`config.mk`:
```
export PLATFORM = asap7
export DESIGN_NAME = seg7_scan_driver
export DESIGN_NICKNAME = d
export VERILOG_FILES = /design/src/rtl/seg7_scan_driver.sv
export SDC_FILE = /design/constraint.sdc
export NUM_CORES = 1
export LEC_CHECK = 0
export BUFFER_PORTS_ARGS = -buffer_cell BUFx4_ASAP7_75t_R
export CORE_MARGIN = 1
export CORE_UTILIZATION = 45
export CORNER = TC
export CTS_CLUSTER_DIAMETER = 10
export CTS_CLUSTER_SIZE = 24
export DETAILED_ROUTE_END_ITERATION = 8
export PLACE_DENSITY = 0.69
export SLEW_MARGIN = 0
export SYNTH_ARGS = -nofsm -noshare
export SYNTH_HDL_FRONTEND = slang
export SYNTH_SLANG_ARGS = --single-unit
export TNS_END_PERCENT = 50
```
`constraint.sdc`:
```
# times in ps, capacitances in fF
create_clock -name clk -period 291 [get_ports clk]
set_clock_uncertainty 10 [all_clocks]
set_input_delay 14.55 -clock clk [delete_from_list [all_inputs] [get_ports clk]]
set_output_delay 14.55 -clock clk [all_outputs]
set_load 1 [all_outputs]
```
`src/rtl/seg7_scan_driver.sv`:
```
// seg7_scan_driver: time-multiplexed 7-segment driver for the alarm-clock display.
// Scans NUM_DIGITS BCD digits onto one active-low segment bus with one-cold,
// active-low anodes. Each digit slot starts with a dead-time window to stop ghosting.
// New digit data is latched into a shadow copy only at frame boundaries, so a
// frame never shows a mix of old and new values.
// Optional feature: define DISP_BLINK_EN to enable per-digit blinking driven by
// blink_mask. Without it, blink_mask is accepted but has no effect.
module seg7_scan_driver #(
    parameter int NUM_DIGITS   = 4,
    parameter int SCAN_DIV     = 100000,
    parameter int BLANK_CYCLES = 1000,
    parameter int BLINK_DIV    = 25000000
) (
    input  logic                    clk,
    input  logic                    rst_n,
    input  logic                    en,
    input  logic [4*NUM_DIGITS-1:0] digits_in,
    input  logic [NUM_DIGITS-1:0]   dp_in,
    input  logic [NUM_DIGITS-1:0]   blink_mask,
    input  logic                    update,
    output logic [6:0]              seg,
    output logic                    dp_n,
    output logic [NUM_DIGITS-1:0]   an,
    output logic                    frame_done
);

    // Counter widths. The digit index keeps at least one bit so that a
    // single-digit build still has a legal index register.
    localparam int CNT_W = (SCAN_DIV > 1) ? $clog2(SCAN_DIV) : 1;
    localparam int IDX_W = (NUM_DIGITS > 1) ? $clog2(NUM_DIGITS) : 1;

    localparam logic [CNT_W-1:0] CNT_LAST  = CNT_W'(SCAN_DIV - 1);
    localparam logic [IDX_W-1:0] IDX_LAST  = IDX_W'(NUM_DIGITS - 1);
    localparam logic [CNT_W-1:0] BLANK_END = CNT_W'(BLANK_CYCLES);

    // Scan position
    logic [CNT_W-1:0] cnt;
    logic [IDX_W-1:0] idx;
    logic             boundary;

    // Shadow copy of the display data, changed only at frame boundaries
    logic [3:0]            digit_vec     [NUM_DIGITS];
    logic [3:0]            shadow_digits [NUM_DIGITS];
    logic [NUM_DIGITS-1:0] shadow_dp;
    logic [NUM_DIGITS-1:0] shadow_mask;
    logic                  pending;

    // Values for the digit currently being scanned
    logic       blink_phase;
    logic [3:0] cur_code;
    logic       cur_dp;
    logic       cur_hide;
    logic       in_blank;

    // BCD to active-low {a,b,c,d,e,f,g}. Codes 10..15 turn every segment off.
    function automatic logic [6:0] decode(input logic [3:0] code);
        logic [6:0] s;
        case (code)
            4'd0:    s = 7'b0000001;
            4'd1:    s = 7'b1001111;
            4'd2:    s = 7'b0010010;
            4'd3:    s = 7'b0000110;
            4'd4:    s = 7'b1001100;
            4'd5:    s = 7'b0100100;
            4'd6:    s = 7'b0100000;
            4'd7:    s = 7'b0001111;
            4'd8:    s = 7'b0000000;
            4'd9:    s = 7'b0001100;
            default: s = 7'b1111111;
        endcase
        return s;
    endfunction

    // Split the packed BCD input into one 4-bit code per digit
    for (genvar gi = 0; gi < NUM_DIGITS; gi++) begin : g_unpack
        assign digit_vec[gi] = digits_in[4*gi +: 4];
    end

    // Last cycle of the last digit slot, and only while scanning
    assign boundary = en && (cnt == CNT_LAST) && (idx == IDX_LAST);

`ifdef DISP_BLINK_EN
    localparam int BLINK_W = (BLINK_DIV > 1) ? $clog2(BLINK_DIV) : 1;
    localparam logic [BLINK_W-1:0] BLINK_LAST = BLINK_W'(BLINK_DIV - 1);

    logic [BLINK_W-1:0] blink_cnt;

    // Free-running blink timebase. It ignores en so the blink rhythm stays
    // steady when the display is switched off and back on.
    always_ff @(posedge clk or negedge rst_n) begin
        if (!rst_n) begin
            blink_cnt   <= '0;
            blink_phase <= 1'b0;
        end else if (blink_cnt == BLINK_LAST) begin
            blink_cnt   <= '0;
            blink_phase <= ~blink_phase;
        end else begin
            blink_cnt   <= blink_cnt + 1'b1;
        end
    end
`else
    // Blinking is compiled out, so digits are never hidden
    assign blink_phase = 1'b0;
`endif

    // Look up the current digit's shadow data and the dead-time window
    always_comb begin
        cur_code = shadow_digits[idx];
        cur_dp   = shadow_dp[idx];
        cur_hide = blink_phase & shadow_mask[idx];
        in_blank = (cnt < BLANK_END);
    end

    // Slot counter, digit index and frame pulse. Dropping en parks the scan at slot 0.
    always_ff @(posedge clk or negedge rst_n) begin
        if (!rst_n) begin
            cnt        <= '0;
            idx        <= '0;
            frame_done <= 1'b0;
        end else if (!en) begin
            cnt        <= '0;
            idx        <= '0;
            frame_done <= 1'b0;
        end else begin
            frame_done <= boundary;
            if (cnt == CNT_LAST) begin
                cnt <= '0;
                idx <= (idx == IDX_LAST) ? '0 : idx + 1'b1;
            end else begin
                cnt <= cnt + 1'b1;
            end
        end
    end

    // Latch update requests. Copy new data into the shadow only at a frame boundary.
    // A request that arrives on the boundary cycle itself is captured at once and
    // does not set pending.
    always_ff @(posedge clk or negedge rst_n) begin
        if (!rst_n) begin
            shadow_digits <= '{default: 4'hF};
            shadow_dp     <= '0;
            shadow_mask   <= '0;
            pending       <= 1'b0;
        end else if (boundary && (pending || update)) begin
            shadow_digits <= digit_vec;
            shadow_dp     <= dp_in;
            shadow_mask   <= blink_mask;
            pending       <= 1'b0;
        end else if (update) begin
            pending       <= 1'b1;
        end
    end

    // Registered display outputs, one cycle behind the scan position.
    // During dead time or when disabled everything is off. A blinked digit keeps
    // its anode active but shows no segments.
    always_ff @(posedge clk or negedge rst_n) begin
        if (!rst_n) begin
            seg  <= 7'b1111111;
            dp_n <= 1'b1;
            an   <= '1;
        end else if (!en || in_blank) begin
            seg  <= 7'b1111111;
            dp_n <= 1'b1;
            an   <= '1;
        end else begin
            an <= ~(NUM_DIGITS'(1) << idx);
            if (cur_hide) begin
                seg  <= 7'b1111111;
                dp_n <= 1'b1;
            end else begin
                seg  <= decode(cur_code);
                dp_n <= ~cur_dp;
            end
        end
    end

endmodule

```
==> flow_summary.yaml, run 1 <==
status:
  status: "complete, but fails checks"
  violations: "negative setup slack"
die:
  die_x_um: 11.55
  rows: 35
  core_area_um2: 89.81
  die_y_um: 11.55
  die_area_um2: 133.3
  start_util_pct: 45.67
  io_pins: 41
sta:
  fin_ws_ps: -9.583
  min_period_over_period_pct: 103.3
  slew_viol_final: 0
  setup_viol: 15
  hold_viol_final: 0
  slew_headroom_pct: 65.66
  max_freq_ghz: 3.327
  rsz0062_at_grt: "yes"
  worstMarginPinSlew_ps: 109.9
  period_minus_slack_ps: 300.6
synthesis:
  synth_top_cell_area_share_pct: 48.99
  syn_inst: 267
  synthFlopType: "DFFASRHQNx1"
  synth_seq_cells: 53
  yosysUniqueCellTypes: 36
  synth_top_area_cell: "DFFASRHQNx1"
  synthTopCellsByCount: "53 x DFFASRHQNx1, 35 x NAND2x1, 24 x OA21x2, 23 x INVx1, 18 x AND2x2"
  syn_area_per_cell_um2: 0.1536
  synthesis.area_um2: 41.01
  yosysWarningCount: 1
  synth.most_common_cell: "DFFASRHQNx1"
  synth_area_leaders: "DFFASRHQNx1 49%, NAND2x1 7.5%, OA21x2 6.0%"
  seq_area_frac_synth_pct: 48.99
  async_reset_ff_share_pct: 100.0
drt:
  via_per_inst: 5.734
  dr_wl_m4_um: 59
  dr_wl_m3_um: 383
  wl_per_cell_um: 1.431
  drtIter0Drc: 32
  postRouteAntennaNets: 0
  dr.pass1.iters: 4
  drc: 0
  wl_um: 754
  vias: 3022
  wirelength_m2_um: 297
layout:
  fin_util_pct: 64.35
  drive_gt1_share_pct: 49.45
  final_cell_area_um2: 57.80
  layoutNonFillerInstCount: 527
  nNetsFinal: 484
  fillers: 482
  synthToLayoutAreaGrowth_pct: 40.92
  n_antenna_cell: 0
clock_network:
  clkSinkCount: 53
  h-tree-depth: 2
  clk_latency_ps: 58
  cts_tree: "built"
  clk_path_buf_depth: 2
  clk_pin_slew_worst_paths_ps: 45
  cts_root_buf: "BUFx2"
  cts_buffers: 5
worst_setup_path:
  max_stage_delay_ps: 70
  cp.arrival_ps: 335
  crit_required_ps: 325
  path_cells: "OR5x1, BUFx3, OR3x1, OR3x1, XOR2x2, AND2x2"
  critPathSlowestCell: "DFFASRHQNx1"
  crit_path_max_fanout: 4
  worstSetupPathType: "reg2reg"
  end_kind: "flop"
  crit_top_cell: "OR3x1"
  cp-start-kind: "flop"
  rr_worst_depth: 6
grt:
  grt_max_degree: 41
  grt_usage_pct: 7.057
  grt_pass1_vias: 2906
  grt_pass1_wl_um: 1277
  gr-total-overflow: 0
worst_hold_path:
  hold_path_depth: 4
  min_path_type: "in2reg"
power_and_ir_drop:
  vdd_ir_drop_max_mv: 2.106
  power_leakage_nw: 50.15
  power_mw: 0.3489
  powerDensity_nw_per_um2: 6037
flow_run:
  cap_violations: 0
placement:
  dpl.hpwl_um: 497.1
  dpl_cell_area_um2: 50.83
  dp.cells: 445
  port_buffers: 36
  gp_congestion: 0.5298
flip-flops by register name, summed over array words and instances, names as in the netlist:
signal         count
an                 4
pending            1
cnt               17
dp_n               1
seg                7
shadow_dp          4
idx                2
shadow_digits     16
frame_done         1
metrics by stage:
step                      setup slack (ps)  hold WS [ps]  setup TNS (ps)
after floorplan                     -8.699        -22.12          -15.54
after global placement               2.820         37.75               0
after detailed placement             2.034         38.15               0
after CTS                           -3.045      0.009950          -8.620
after global routing                -19.32        0.5092          -287.9
final                               -9.583         3.065          -103.3
worst max-delay path: cells and delay by family (launching register included):
family / cells / cell delay (ps)
and+or+nand+nor: 4 / 146
DFF: 1 / 70
xor gates and xnor gates: 1 / 35
buffers and inverters: 1 / 26
power breakdown:
group          total, mW  internal, mW  switching [mW]
Clock              0.120        0.0550          0.0650
Combinational     0.0610        0.0351          0.0258
Sequential         0.168         0.163         0.00451
Total              0.349         0.254          0.0953
cells in the final DEF (no fill, tap or decap), types with 2 or more instances in the layout:
master,instances
DFFASRHQNx1,53
INVx3,2
OR3x1,15
BUFx6f,4
NAND2x2,3
OR5x1,3
OR2x2,7
BUFx10,2
AND4x1,4
BUFx8,2
XOR2x2,3
BUFx4,36
OR4x1,6
OA21x2,24
AND3x2,2
OAI21x1,3
AO21x1,12
AND3x1,12
NAND2x1,32
BUFx3,34
TIEHIx1,53
NOR2x1,3
OA211x2,3
AOI211x1,6
AND2x2,18
BUFx2,72
XNOR2x2,2
AO211x2,7
INVx1,23
cell type report:
type / count / area (um^2) / area share [%]
Tie cell: 53 / 2.318 / 4.011
Sequential cell: 53 / 20.09 / 34.76
Timing Repair Buffer: 143 / 12.58 / 21.77
Multi-Input combinational cell: 175 / 18.69 / 32.34
Clock buffer: 8 / 0.9185 / 1.589
Inverter: 25 / 1.152 / 1.993
Tap cell: 70 / 2.041 / 3.532
cells by family after synthesis:
group	Yosys count	share of synthesized area, %
compound gates	61	18.70
xor+xnor	6	2.382
buf+inv	38	5.937
flops	53	48.99
other cells	1	0.1066
simple gates	108	23.89
routing by layer:
layer	GRT usage (%)	share of wire, %
M7	0	0
M6	0	0
M5	1.447	1.9
M4	1.962	7.8
M3	14.74	51
M2	16.24	39
final timing paths:
check | from | end | slack [ps]
setup / recovery | cnt[1] | cnt[16] | -10
hold / removal | digits_in[4] | shadow_digits[8] | 3
setup reg to reg | cnt[1] | cnt[16] | -10
hold reg to reg | shadow_digits[6] | shadow_digits[6] | 57
max in group asynchronous | rst_n | cnt[12] | 168
min in group asynchronous | rst_n | an[3] | 10
timing repair:
action / 4_1_cts / 5_1_grt
hold buffers: 60 / 6
setup endpoints to repair: 16 / 28
resized for setup: 4 / 7
setup buffers: 3 / 2
hold endpoints to repair: 90 / 6
gates cloned: 1 / 2
pin swaps: 1 / 5
Note: power is estimated with default switching activity, not from simulation.
==> inputs of run 2 (changes only) <==
Settings changed: PLACE_DENSITY 0.69 to 0.66.
Clock period 291 ps to 390 ps, I/O delays scaled along.
==> run 2 against run 1 <==
Effect of this change:
- the flow now finishes without violations
- critical endpoint is now shadow_digits[10]
- count of clock-buffer cells in the layout fell by 1
- via count fell by 9.3%
- final cell count fell by 11%
- routed wire length fell by 13%
- design area fell by 9.6%
- non-clock buffer count fell by 55
- sequential cell count did not move
- largest power group unchanged
- clock power fell by 41%
- power fell by 32%
- sequential share of layout area rose by 3.7 points
==> flow_summary.yaml, run 2 (synthesis results as in run 1) <==
worst_setup_path:
  end_kind: "flop"
  cp.arrival_ps: 380
  crit_path_max_fanout: 40
  cp-start-kind: "flop"
  crit_required_ps: 421
  worstSetupPathType: "reg2reg"
clock_network:
  clk_latency_ps: 57
  cts_buffers: 5
  postCtsSetupBuffers: 0
  cts_tree: "built"
  clk_path_buf_depth: 2
  clk_pin_slew_worst_paths_ps: 45
  h-tree-depth: 2
  clkSinkCount: 53
  cts_root_buf: "BUFx2"
power_and_ir_drop:
  power_leakage_nw: 39.19
  powerDensity_nw_per_um2: 4523
  vdd_ir_drop_max_mv: 1.388
grt:
  grt_pass1_wl_um: 1157
  grt_max_degree: 41
  gr-total-overflow: 0
  grt_usage_pct: 6.407
  grt_pass1_vias: 2586
die:
  die_area_um2: 133.3
  start_util_pct: 45.67
  io_pins: 41
  rows: 35
  core_area_um2: 89.81
  die_y_um: 11.55
  die_x_um: 11.55
drt:
  drc: 0
  wl_per_cell_um: 1.397
  wl_um: 658
  vias: 2740
  drtIter0Drc: 45
  via_per_inst: 5.817
  postRouteAntennaNets: 0
  dr.pass1.iters: 3
layout:
  largest_register_ffs: 17
  largestRegisters: "cnt x17, shadow_digits x16, seg x7"
  drive_gt1_share_pct: 41.15
  final_cell_area_um2: 52.23
  top_register: "cnt"
  final_common_cell: "BUFx2"
  fin_util_pct: 58.15
  mostFrequentLayoutCells: "54 x BUFx2, 53 x DFFASRHQNx1, 53 x TIEHIx1, 36 x BUFx4, 35 x NAND2x1"
  nNetsFinal: 429
  n_antenna_cell: 0
  synthToLayoutAreaGrowth_pct: 27.34
sta:
  fin_ws_ps: 41.38
  worstMarginPinSlew_ps: 110.1
  slew_viol_final: 0
  setup_viol: 0
  min_period_over_period_pct: 89.39
  tns_ps: 0
  max_freq_ghz: 2.868
  hold_viol_final: 0
  rsz0062_at_grt: "no"
  slew_headroom_pct: 65.60
  period_minus_slack_ps: 348.6
worst_hold_path:
  min_path_type: "in2reg"
placement:
  dpl_cell_area_um2: 48.11
  gp_congestion: 0.5384
  port_buffers: 36
  dpl.hpwl_um: 447.2
  post-place-ws_ps: 63.96
status:
  status: "finished, final reports clean"
flow_run:
  cap_violations: 0
[run 2: changes by cell type in the layout (fill, tap and decap cells not counted), sizes merged]
cell	before	now
BUF	151	95
[run 2: area by class of cell]
type,instances,area [um^2]
fillers,484,37.59
flip-flops and latches,53,20.09
multi-input cells,175,18.44
repair buffers,88,7.582
tie cells,53,2.318
well taps,70,2.041
inverters,25,1.137
clock buffers,7,0.6124
[run 2: worst paths after layout]
path	from	endpoint	slack (ps)	cells past startpoint
max in group asynchronous	rst_n	shadow_dp[2]	261	5
worst max register to register	cnt[0]	shadow_digits[10]	41	5
worst min register to register	pending	pending	57	2
min in group asynchronous	rst_n	an[0]	14	4
worst max-delay path	cnt[0]	shadow_digits[10]	41	5
worst min-delay path	update	pending	4	5
[run 2: stage by stage]
step                      power, mW  instances  hold WS (ps)
final                        0.2362        471         4.197
after global routing         0.2442        471         3.480
after CTS                    0.2374        470         1.356
after detailed placement     0.1619        416         42.67
after global placement       0.1617        416         42.04
after floorplan              0.1507        319        -17.17
[run 2: where the power goes]
part | internal [mW] | leakage, nW | switching (mW)
clock network | 0.0243 | 0.648 | 0.0464
logic | 0.0223 | 29.1 | 0.0173
registers | 0.122 | 9.46 | 0.00387
total | 0.169 | 39.2 | 0.0676
[run 2: timing repair]
item	4_1_cts	5_1_grt
endpoints found under the hold margin	87	1
hold buffers	47	1
resized for setup	0	0
[run 2: routing by layer]
layer	vias up	track usage, %	part of all wire [%]	wire [um]
M1	1118	-	-	-
M2	1489	16.00	43	281
M5	0	1.940	2.9	19
M7	-	0	0	0
M4	17	1.427	6.7	44
M6	0	0	0	0
M3	116	12.15	48	313
[run 2: critical path, stage by stage, from the launching register on]
cell and delay, ps:
DFFASRHQNx1 85, OR5x1 80, OR5x1 53, BUFx6f 30, NAND2x1 25, OA21x2 25
